===== src/rtl/mux_rr_arbiter_pkg.sv =====
// mux_rr_arbiter_pkg
// Shared definitions for the round-robin mux arbiter: sizes, the arbiter
// state encoding and the round-robin priority pick function.
package mux_rr_arbiter_pkg;

    localparam int NUM_SRC = 4;
    localparam int SEL_W   = 2;
    localparam int WIDTH   = 17;

    typedef enum logic [1:0] {
        IDLE = 2'd0,
        LOAD = 2'd1,
        SEND = 2'd2
    } state_t;

    // Return the first set bit of eff, scanning ptr, ptr+1, ... with the
    // index wrapping modulo NUM_SRC (natural SEL_W-bit wrap). When eff is
    // empty the result is ptr, but callers only use it when eff != 0.
    function automatic logic [SEL_W-1:0] rr_pick(
        input logic [NUM_SRC-1:0] eff,
        input logic [SEL_W-1:0]   ptr
    );
        logic [SEL_W-1:0] win;
        logic [SEL_W-1:0] idx;
        logic             found;
        win   = ptr;
        found = 1'b0;
        for (int i = 0; i < NUM_SRC; i++) begin
            idx   = ptr + SEL_W'(i);
            win   = (!found && eff[idx]) ? idx : win;
            found = found | eff[idx];
        end
        return win;
    endfunction

endpackage


===== src/rtl/mux_rr_arbiter_mux.sv =====
// mux
// The shared 4:1 selection mux.
// Ports:
//   i0..i3  in  WIDTH  candidate words
//   select  in  2      index of the word to pass through
//   d       out WIDTH  selected word (combinational)
module mux #(
    parameter int WIDTH = 17
) (
    input  logic [WIDTH-1:0] i0,
    input  logic [WIDTH-1:0] i1,
    input  logic [WIDTH-1:0] i2,
    input  logic [WIDTH-1:0] i3,
    input  logic [1:0]       select,
    output logic [WIDTH-1:0] d
);

    // Pure 4:1 selection.
    always_comb begin
        d = {WIDTH{1'b0}};
        case (select)
            2'd0:    d = i0;
            2'd1:    d = i1;
            2'd2:    d = i2;
            2'd3:    d = i3;
            default: d = {WIDTH{1'b0}};
        endcase
    end

endmodule


===== src/rtl/mux_rr_arbiter.sv =====
// mux_rr_arbiter
// Round-robin arbiter sharing one 4:1 mux among four sources. A winner is
// picked in IDLE, its word is captured through the mux in LOAD and offered
// downstream on a valid/ready handshake in SEND; acceptance acks the source.
// Ports:
//   clk        in   1      system clock, rising edge
//   rst        in   1      asynchronous active-high reset
//   req        in   4      per-source request
//   din0..din3 in   WIDTH  per-source data
//   sel        out  2      current grant index, drives the mux select
//   out_data   out  WIDTH  registered selected word
//   out_valid  out  1      out_data valid
//   out_ready  in   1      consumer accepts when high with out_valid
//   ack        out  4      one-cycle pulse for the accepted source
//   busy       out  1      high whenever the arbiter is not idle
module mux_rr_arbiter
    import mux_rr_arbiter_pkg::*;
#(
    parameter int WIDTH   = mux_rr_arbiter_pkg::WIDTH,
    parameter int NUM_SRC = mux_rr_arbiter_pkg::NUM_SRC
) (
    input  logic               clk,
    input  logic               rst,
    input  logic [NUM_SRC-1:0] req,
    input  logic [WIDTH-1:0]   din0,
    input  logic [WIDTH-1:0]   din1,
    input  logic [WIDTH-1:0]   din2,
    input  logic [WIDTH-1:0]   din3,
    output logic [SEL_W-1:0]   sel,
    output logic [WIDTH-1:0]   out_data,
    output logic               out_valid,
    input  logic               out_ready,
    output logic [NUM_SRC-1:0] ack,
    output logic               busy
);

    state_t             state;
    state_t             next_state;
    logic [SEL_W-1:0]   ptr;
    logic [NUM_SRC-1:0] eff;
    logic [SEL_W-1:0]   winner;
    logic [WIDTH-1:0]   mux_d;
    logic               handshake;

    // A source in its ack cycle is masked so it cannot be re-granted at once.
    assign eff       = req & ~ack;
    assign winner    = rr_pick(eff, ptr);
    assign handshake = (state == SEND) && out_valid && out_ready;
    assign busy      = (state != IDLE);

    mux #(.WIDTH(WIDTH)) u_mux (
        .i0     (din0),
        .i1     (din1),
        .i2     (din2),
        .i3     (din3),
        .select (sel),
        .d      (mux_d)
    );

    // State register.
    always_ff @(posedge clk or posedge rst) begin
        if (rst) begin
            state <= IDLE;
        end else begin
            state <= next_state;
        end
    end

    // Next-state logic.
    always_comb begin
        next_state = state;
        case (state)
            IDLE: begin
                if (eff != {NUM_SRC{1'b0}}) begin
                    next_state = LOAD;
                end else begin
                    next_state = IDLE;
                end
            end
            LOAD: next_state = SEND;
            SEND: begin
                if (handshake) begin
                    next_state = IDLE;
                end else begin
                    next_state = SEND;
                end
            end
            default: next_state = IDLE;
        endcase
    end

    // Grant index, pointer, captured word, valid flag and ack pulse.
    always_ff @(posedge clk or posedge rst) begin
        if (rst) begin
            sel       <= {SEL_W{1'b0}};
            ptr       <= {SEL_W{1'b0}};
            out_data  <= {WIDTH{1'b0}};
            out_valid <= 1'b0;
            ack       <= {NUM_SRC{1'b0}};
        end else begin
            ack <= {NUM_SRC{1'b0}};
            case (state)
                IDLE: begin
                    if (eff != {NUM_SRC{1'b0}}) begin
                        sel <= winner;
                    end
                end
                LOAD: begin
                    out_data  <= mux_d;
                    out_valid <= 1'b1;
                end
                SEND: begin
                    if (handshake) begin
                        out_valid <= 1'b0;
                        ack[sel]  <= 1'b1;
                        // SEL_W-bit add wraps 3 back to 0.
                        ptr       <= sel + 2'd1;
                    end
                end
                default: begin
                    out_valid <= 1'b0;
                end
            endcase
        end
    end

endmodule


===== config.mk =====
export PLATFORM = asap7
export DESIGN_NAME = mux_rr_arbiter
export DESIGN_NICKNAME = d
export VERILOG_FILES = /design/src/rtl/mux_rr_arbiter_pkg.sv /design/src/rtl/mux_rr_arbiter_mux.sv /design/src/rtl/mux_rr_arbiter.sv
export SDC_FILE = /design/constraint.sdc
export NUM_CORES = 1
export LEC_CHECK = 0
export ABC_AREA = 0
export BUFFER_PORTS_ARGS = -buffer_cell BUFx2_ASAP7_75t_R
export CAP_MARGIN = 20
export CORE_AREA = 1 1 9.6 8.9
export CORNER = TC
export CTS_CLUSTER_SIZE = 30
export DETAILED_ROUTE_END_ITERATION = 8
export DIE_AREA = 0 0 10.6 9.9
export HOLD_SLACK_MARGIN = 10.0
export PLACE_DENSITY = 0.86
export SLEW_MARGIN = 20
export SYNTH_ARGS = -nofsm -noshare
export SYNTH_HDL_FRONTEND = slang
export SYNTH_SLANG_ARGS = --single-unit

===== constraint.sdc =====
# times in ps, capacitances in fF
create_clock -name clk -period 190 [get_ports clk]
set_input_delay 38 -clock clk [delete_from_list [all_inputs] [get_ports clk]]
set_output_delay 38 -clock clk [all_outputs]
set_load 1 [all_outputs]

==> results.sh, run 1 <==
export IMPL_status="complete, but fails checks"
export IMPL_violations="negative setup slack"
export IMPL_hold_viol=0
export IMPL_async_reset_ff_share_pct=100
export IMPL_wl_m4_um=115
export IMPL_cp_start_kind="register"
export IMPL_hold_depth=3
export IMPL_p_per_area_mw_per_mm2=33100
export IMPL_tritoncts="built"
export IMPL_r2r_start="sel[1]"
export IMPL_root_buffer="BUFx2"
export IMPL_drt_initial_drc_count=71
export IMPL_finish_utilization_pct=69.9
export IMPL_dp_hpwl_um=622
export IMPL_multi_input_area_um2=15.4
export IMPL_timing_rr_end="out_data[15]"
export IMPL_ir_drop_uv=9170
export IMPL_rows=28
export IMPL_fin_nets=467
export IMPL_synthTopCellsByCount="INVx1, DFFASRHQNx1, AO21x1"
export IMPL_worst_pin_slew_ps=91.7
export IMPL_r2r_cells=7
export IMPL_clk_insertion_delay_late_ps=52
export IMPL_ioPinCount=100
export IMPL_start_util_pct=43.7
export IMPL_gp_congestion=0.558
export IMPL_hold_path_class="input port to register"
export IMPL_dieArea_um2=105
export IMPL_fmax_ghz=4.21
export IMPL_grt_pass1_wl_um=1280
export IMPL_crit_type="register to register"
export IMPL_overflow=0
export IMPL_rsz0062_at_grt="true"
export IMPL_max_slew_margin_pct=71.3
export IMPL_yosys_warnings=1
export IMPL_grt_usage_pct=9.51
export IMPL_reg2reg_setup_slack_ps=-48
export IMPL_crit_required_ps=242
export IMPL_dpl_cell_count=408
export IMPL_vias=2843
export IMPL_timing_setup_tns_ps=-1112
export IMPL_antenna_left=0
export IMPL_grt_max_degree=29
export IMPL_final_cells=447
export IMPL_first_global_vias=2801
export IMPL_finalCritPeriodShare_pct=125
export IMPL_path_max_fanout=5
export IMPL_clockBufferDepth=2
export IMPL_synth_top_area_share_pct=37.6
export IMPL_drt_first_pass_iters=3
export IMPL_totalWireLength_um=850
export IMPL_synth_seq_area_share_pct=37.6
export IMPL_synth_area_leaders="DFFASRHQNx1, AO222x2, AO21x1, NOR2x1, INVx1"
export IMPL_finalSetupViolCount=46
export IMPL_p_leak_nw=37.5
export IMPL_hp_start="din2[5]"
export IMPL_synth_top_area_cell="DFFASRHQNx1"
export IMPL_insertedDiodeCount=0
export IMPL_pre_cts_ws_ps=-30.0
export IMPL_ys_ff_latch=28
export IMPL_slew_violations=0
export IMPL_die_x_um=10.6
export IMPL_yosysUniqueCellTypes=31
export IMPL_wl_m2_um=225
export IMPL_port_buffers=99
export IMPL_htree_levels=1
export IMPL_viasPerCell=6.36
export IMPL_drive_gt1_share_pct=61.6
export IMPL_clkTransAtPathRegs_ps=48
export IMPL_critPathArrivalTime_ps=290
export IMPL_wl_per_cell_um=1.90
export IMPL_synth_avg_cell_area_um2=0.135
export IMPL_synth_ff_type="DFFASRHQNx1"
export IMPL_clock_sinks=28
export IMPL_min_period_ps=238
export IMPL_maxCapViolCount=0
export IMPL_coreArea_um2=64.5
export IMPL_yosysMostFrequentCell="INVx1"
export IMPL_area_growth_pct=59.7
export IMPL_regArea_um2=10.6
export IMPL_die_h_um=9.90
export IMPL_end_kind="register"
export IMPL_wl_m3_um=433
export IMPL_nFillCells=281
export IMPL_syn_cell_area_um2=28.2
export IMPL_numCtsBuffers=3
export IMPL_drc=0
export IMPL_finClkSkew_ps=5.01
export IMPL_hold_slack_ps=19.8
export IMPL_synth_cells=209
export IMPL_min_to="out_data[5]"
export IMPL_layout_setup_ws_ps=-47.7
layer usage:
metal / GRT usage (%) / part of all wire, %
M2: 17.8 / 26
M3: 20.2 / 51
M4: 3.26 / 14
M5: 5.16 / 8.7
M6: 0 / 0
M7: 0 / 0
registers in the layout, indices dropped and copies added (netlist names):
name and flops:
out_valid 1, out_data 17, ptr 2, ack 4, sel 2, state 2
cells by family (layout without fill, tap and decap cells):
group / after synthesis / count (layout) / synth area share, %
buf+inv: 45 / 200 / 9.41
simple gates: 65 / 65 / 22.7
other cells: 1 / 28 / 0.155
compound gates: 70 / 70 / 30.1
flops: 28 / 28 / 37.6
through the flow:
step	power [mW]	cell area, µm²
finish	1.49	45.1
floorplan	0.955	29.7
CTS	1.44	44.1
detailed placement	1.19	40.3
global placement	1.18	40.3
global route	1.54	45.1
worst max path at each step:
| stage | from | end | slack (ps) | cells past startpoint |
|---|---|---|---|---|
| after global routing | sel[1] | out_data[15] | -50 | 7 |
| after CTS | sel[1] | out_data[15] | -43 | 7 |
| after floorplan | ack[2] | sel[1] | -23 | 4 |
| final | sel[1] | out_data[15] | -48 | 7 |
| after global placement | sel[1] | out_data[0] | -28 | 6 |
| after detailed placement | ack[2] | sel[1] | -30 | 4 |
area by class of cell:
type	count	share of cell area, %
timing repair buffer	161	31.4
multi-input combinational	135	34.1
sequential	28	23.6
tie	28	2.72
clock buffer	4	0.874
tap	56	3.62
inverter	35	3.69
worst max-delay path: stages (launching register included):
cell	delay, ps
DFFASRHQNx1	69
BUFx6f	26
BUFx6f	20
BUFx12f	18
AND2x4	17
AO21x1	21
AO222x2	39
AO21x2	25
cell usage in the layout, fill, tap and decap left out, types with 2 or more instances in the layout:
master / Yosys / layout
AND5x1: 2 / 2
AO21x2: 9 / 9
OA31x2: 2 / 2
OA21x2: 5 / 5
NAND2x1: 11 / 9
BUFx6f: 2 / 14
OA211x2: 4 / 4
OAI21x1: 2 / 2
NOR2x2: 1 / 4
AO32x1: 3 / 3
OR3x1: 4 / 4
NOR2x1: 19 / 16
AND2x2: 14 / 11
AO222x2: 13 / 13
BUFx12f: 1 / 2
AO21x1: 25 / 25
INVx2: 0 / 5
OA222x2: 4 / 4
NAND2x2: 0 / 2
BUFx2: 6 / 78
AND2x4: 10 / 13
BUFx3: 1 / 70
INVx1: 34 / 29
DFFASRHQNx1: 28 / 28
TIEHIx1: 1 / 28
timing repair:
action,4_1_cts,5_1_grt
resized for setup,36,10
setup endpoints to repair,50,50
pin swaps,10,13
endpoints found under the hold margin,4,0
hold buffers,1,0
setup buffers,28,6
where the power goes:
part / leakage [nW] / internal, mW / switching [mW]
Sequential: 4.72 / 0.270 / 0.0455
Combinational: 32.3 / 0.649 / 0.443
Clock: 0.443 / 0.0341 / 0.0520
Power figures use the tool's default switching activity.
==> run 2: changes to the inputs <==
- CORE_AREA: 1 1 9.6 8.9 -> 1 1 9.1 8.5
- DIE_AREA: 0 0 10.6 9.9 -> 0 0 10.1 9.5
- PLACE_DENSITY: 0.86 -> not set
- PLACE_DENSITY_LB_ADDON: not set -> 0.08
- clock period: 190 -> 260 ps (I/O delays scaled with it)
==> run 2 against run 1 <==
The flow now finishes without violations; final cell count down 12%; critical path type is now register to output port; setup slack better by 58 ps; critical path depth down 4; wire length down 20%; flip-flop and latch count unchanged; total power down 43%; sequential share of layout area up 4.1 points; die area down 8.6%; design area down 15%; combinational power down 49%; core utilization down 4.4 points; largest cell class unchanged.
==> results.sh, run 2 (synthesis results as in run 1) <==
export IMPL_clk_insertion_delay_late_ps=53
export IMPL_path_max_fanout=7
export IMPL_finClkSkew_ps=5.40
export IMPL_crit_buf_inv=3
export IMPL_worst_pin_slew_ps=89.6
export IMPL_critPathArrivalTime_ps=197
export IMPL_drt_first_pass_iters=4
export IMPL_cp_slowest_cell="DFFASRHQNx1"
export IMPL_tritoncts="built"
export IMPL_wl_m2_um=231
export IMPL_drive_gt1_share_pct=52.5
export IMPL_wl_m3_um=311
export IMPL_path_cells="INVx1 -> BUFx3 -> BUFx2"
export IMPL_first_global_vias=2448
export IMPL_maxCapViolCount=0
export IMPL_antenna_left=0
export IMPL_dieArea_um2=96.0
export IMPL_end_kind="output port"
export IMPL_p_per_area_mw_per_mm2=22100
export IMPL_reg_top3="out_data: 17 flops, ack: 4 flops"
export IMPL_coreArea_um2=58.7
export IMPL_rsz0062_at_grt="false"
export IMPL_area_growth_pct=36.1
export IMPL_drc=0
export IMPL_hold_path_class="input port to async pin"
export IMPL_insertedDiodeCount=0
export IMPL_vias=2454
export IMPL_grt_pass1_wl_um=1070
export IMPL_gp_congestion=0.572
export IMPL_hold_slack_ps=19.5
export IMPL_overflow=0
export IMPL_start_util_pct=48.1
export IMPL_p_total_mw=0.848
export IMPL_totalWireLength_um=684
export IMPL_die_x_um=10.1
export IMPL_largest_register_ffs=17
export IMPL_finalCritPeriodShare_pct=95.9
export IMPL_ir_drop_uv=5590
export IMPL_viasPerCell=6.24
export IMPL_critPathMaxStageDelay_ps=76
export IMPL_fmax_ghz=4.01
export IMPL_clkTransAtPathRegs_ps=50
export IMPL_crit_required_ps=208
export IMPL_grt_usage_pct=8.74
export IMPL_clock_sinks=28
export IMPL_ioPinCount=100
export IMPL_slew_violations=0
export IMPL_most_common_layout_cells="BUFx2, INVx1, DFFASRHQNx1, TIEHIx1, AO21x1"
export IMPL_dpl_cell_area_um2=37.9
export IMPL_status="completed"
export IMPL_clockBufferDepth=2
export IMPL_cp_start_kind="register"
export IMPL_max_slew_margin_pct=72.0
export IMPL_wl_m4_um=94
export IMPL_hold_viol=0
export IMPL_layout_commonest_cell="BUFx2"
export IMPL_min_period_ps=249
export IMPL_drt_initial_drc_count=60
export IMPL_numCtsBuffers=3
export IMPL_fin_area_um2=38.4
export IMPL_finalSetupViolCount=0
export IMPL_timing_setup_tns_ps=0
export IMPL_rows=27
export IMPL_root_buffer="BUFx2"
export IMPL_crit_family="flip-flops"
export IMPL_top_register="out_data"
export IMPL_fin_nets=415
export IMPL_p_leak_nw=27.0
export IMPL_port_buffers=99
export IMPL_htree_levels=1
export IMPL_die_h_um=9.50
export IMPL_dp_hpwl_um=550
export IMPL_grt_max_degree=36
export IMPL_wl_per_cell_um=1.74
export IMPL_crit_type="register to output port"
export IMPL_reg2reg_setup_slack_ps=26
-- run 2: cell count changes in the layout (fill, tap and decap cells not counted), sizes merged --
cell and delta:
INV +1, BUF -53
-- run 2: cell type report --
type / instances / area [µm²]
inverter: 35 / 1.59
sequential: 28 / 10.6
tie: 28 / 1.22
clock buffer: 3 / 0.219
timing repair buffer: 109 / 8.21
fill: 358 / 20.3
clock inverter: 1 / 0.0729
tap: 54 / 1.57
multi-input combinational: 135 / 14.9
-- run 2: timing repair --
item,4_1_cts,5_1_grt
cloned,0,0
setup buffers,0,2
resized for setup,1,0
hold buffers,0,0
endpoints found under the setup margin,1,1
-- run 2: metrics by stage --
stage | setup slack [ps] | instances | util, %
6_report | 10.6 | 393 | 65.5
5_1_grt | 0.0359 | 393 | 65.5
2_1_floorplan | 46.8 | 236 | -
3_3_place_gp | 34.4 | 387 | 64.7
3_5_place_dp | 31.9 | 387 | 64.7
4_1_cts | 1.93 | 391 | 65.2
-- run 2: metal layers --
layer  up-vias  part of all wire [%]  track usage (%)
M1         964                     -                -
M2        1249                    34             17.8
M3         187                    45             17.6
M4          54                    14             3.83
M5           0                   6.9             3.47
M6           0                     0                0
M7           -                     0                0
-- run 2: tightest hold or removal path, delay by kind of cell --
family                 cells  cell delay, ps
buffers and inverters      3              63
-- run 2: final timing paths --
path / startpoint / to / cells past startpoint
worst max-delay path: sel[0] / sel[0] / 3
worst min-delay path: rst / out_data[10] / 3
worst max register to register: sel[1] / out_data[12] / 5
worst min register to register: ptr[0] / ptr[0] / 1
max in group asynchronous: rst / sel[1] / 3
min in group clk: out_ready / out_valid / 4
-- run 2: report_power, final --
group,total [mW],switching (mW),internal (mW)
Clock,0.0537,0.0399,0.0138
Sequential,0.240,0.0427,0.197
Combinational,0.555,0.249,0.305
Total,0.848,0.332,0.516
==> run 3: changes to the inputs <==
- BUFFER_PORTS_ARGS: -buffer_cell BUFx2_ASAP7_75t_R -> not set
- DONT_BUFFER_PORTS: not set -> 1
- GPL_ROUTABILITY_DRIVEN: not set -> 1
==> run 3 against run 2 <==
Clock skew fell by 2.9 ps; global-route usage is 0.67 points lower; sequential share of layout area rose by 6.7 points; final cell count is 26% lower; critical path depth increased by 2; flip-flop and latch count unchanged; combinational power fell by 14%; die area stayed put; maximum frequency rose by 3.1%; via count fell by 14%.
==> results.sh, run 3 (synthesis results as in run 1) <==
export IMPL_drt_initial_drc_count=66
export IMPL_tritoncts="built"
export IMPL_maxCapViolCount=0
export IMPL_clock_sinks=28
export IMPL_start_util_pct=48.1
export IMPL_slew_violations=0
export IMPL_reg_top3="out_data: 17 flops, ack: 4 flops"
export IMPL_drive_gt1_share_pct=32.4
export IMPL_finish_utilization_pct=52.7
export IMPL_crit_required_ps=313
export IMPL_clockBufferDepth=2
export IMPL_wl_per_cell_um=2.23
export IMPL_rsz0062_at_grt="false"
export IMPL_worst_pin_slew_ps=89.1
export IMPL_grt_max_degree=36
export IMPL_vias=2111
export IMPL_die_h_um=9.50
export IMPL_drt_first_pass_iters=3
export IMPL_dp_hpwl_um=517
export IMPL_timing_setup_tns_ps=0
export IMPL_layout_setup_ws_ps=18.1
export IMPL_hold_viol=0
export IMPL_coreArea_um2=58.7
export IMPL_first_global_vias=2145
export IMPL_p_total_mw=0.770
export IMPL_antenna_left=0
export IMPL_p_leak_nw=19.5
export IMPL_grt_usage_pct=8.08
export IMPL_numCtsBuffers=3
export IMPL_ioPinCount=100
export IMPL_wl_m2_um=218
export IMPL_port_buffers=0
export IMPL_wl_m4_um=87
export IMPL_crit_type="register to register"
export IMPL_clkTransAtPathRegs_ps=48
export IMPL_viasPerCell=7.23
export IMPL_post_cts_setup_buffer_count=0
export IMPL_nFillCells=299
export IMPL_cts_hold_buf=1
export IMPL_grt_pass1_wl_um=977
export IMPL_hold_slack_ps=17.7
export IMPL_max_slew_margin_pct=72.2
export IMPL_fmax_ghz=4.13
export IMPL_final_cells=292
export IMPL_rows=27
export IMPL_finalSetupViolCount=0
export IMPL_fin_area_um2=30.9
export IMPL_layout_commonest_cell="INVx1"
export IMPL_critPathArrivalTime_ps=295
export IMPL_overflow=0
export IMPL_totalWireLength_um=651
export IMPL_cp_slowest_cell="DFFASRHQNx1"
export IMPL_root_buffer="BUFx2"
export IMPL_finalCritPeriodShare_pct=93.0
export IMPL_pre_cts_ws_ps=22.7
export IMPL_p_per_area_mw_per_mm2=24900
export IMPL_largest_register_ffs=17
export IMPL_critPathMaxStageDelay_ps=83
export IMPL_min_period_ps=242
export IMPL_wl_m3_um=282
export IMPL_area_growth_pct=9.67
export IMPL_htree_levels=1
export IMPL_die_x_um=10.1
export IMPL_top_register="out_data"
export IMPL_ctsResizeCount=0
export IMPL_dieArea_um2=96.0
export IMPL_clk_insertion_delay_late_ps=50
export IMPL_status="completed"
export IMPL_gp_congestion=0.532
export IMPL_reg2reg_setup_slack_ps=18
export IMPL_drc=0
export IMPL_dpl_cell_count=288
export IMPL_path_max_fanout=16
export IMPL_most_common_layout_cells="INVx1, DFFASRHQNx1, TIEHIx1"
export IMPL_fin_nets=315
export IMPL_finClkSkew_ps=2.48
export IMPL_insertedDiodeCount=0
export IMPL_ir_drop_uv=4560
export IMPL_cp_start_kind="register"
export IMPL_hold_path_class="input port to register"
export IMPL_path_cells="BUFx3 -> AND2x4 -> AO21x1 -> AO222x2 -> AO21x2"
export IMPL_dpl_cell_area_um2=30.6
export IMPL_end_kind="register"
## run 3: routing by layer
metal	global-route usage [%]	part of all wire [%]	vias to the layer above
M1	-	-	763
M2	16.4	33	1109
M3	15.4	43	186
M4	3.61	13	53
M5	4.37	9.4	0
M6	0	0	0
M7	0	0	-
## run 3: final timing paths
kind                                end  cells after the start  startpoint
setup / recovery           out_data[15]                      5      sel[1]
setup reg to reg           out_data[15]                      5      sel[1]
hold reg to reg                  ptr[0]                      1      ptr[0]
hold / removal              out_data[3]                      2     din2[3]
max in group asynchronous        ack[1]                      3         rst
min in group asynchronous     out_valid                      3         rst
## run 3: area by class of cell
| cell class | count | area (µm²) | area share, % |
|---|---|---|---|
| multi-input cells | 135 | 14.9 | 48.2 |
| flip-flops and latches | 28 | 10.6 | 34.3 |
| inverters | 35 | 1.57 | 5.09 |
| well taps | 54 | 1.57 | 5.09 |
| tie cells | 28 | 1.22 | 3.96 |
| repair buffers | 9 | 0.831 | 2.69 |
| clock buffers | 3 | 0.219 | 0.707 |
## run 3: power by group
group	internal (mW)	total, mW	switching, mW
sequential	0.197	0.241	0.0440
combinational	0.247	0.480	0.233
clock	0.0122	0.0489	0.0367
total	0.456	0.770	0.314
## run 3: critical path: cells and delay by family (launching register included)
family	cells	cell delay, ps
buffers and inverters	1	43
AOI/OAI and AO/OA	3	85
and+or+nand+nor	1	29
DFF	1	83
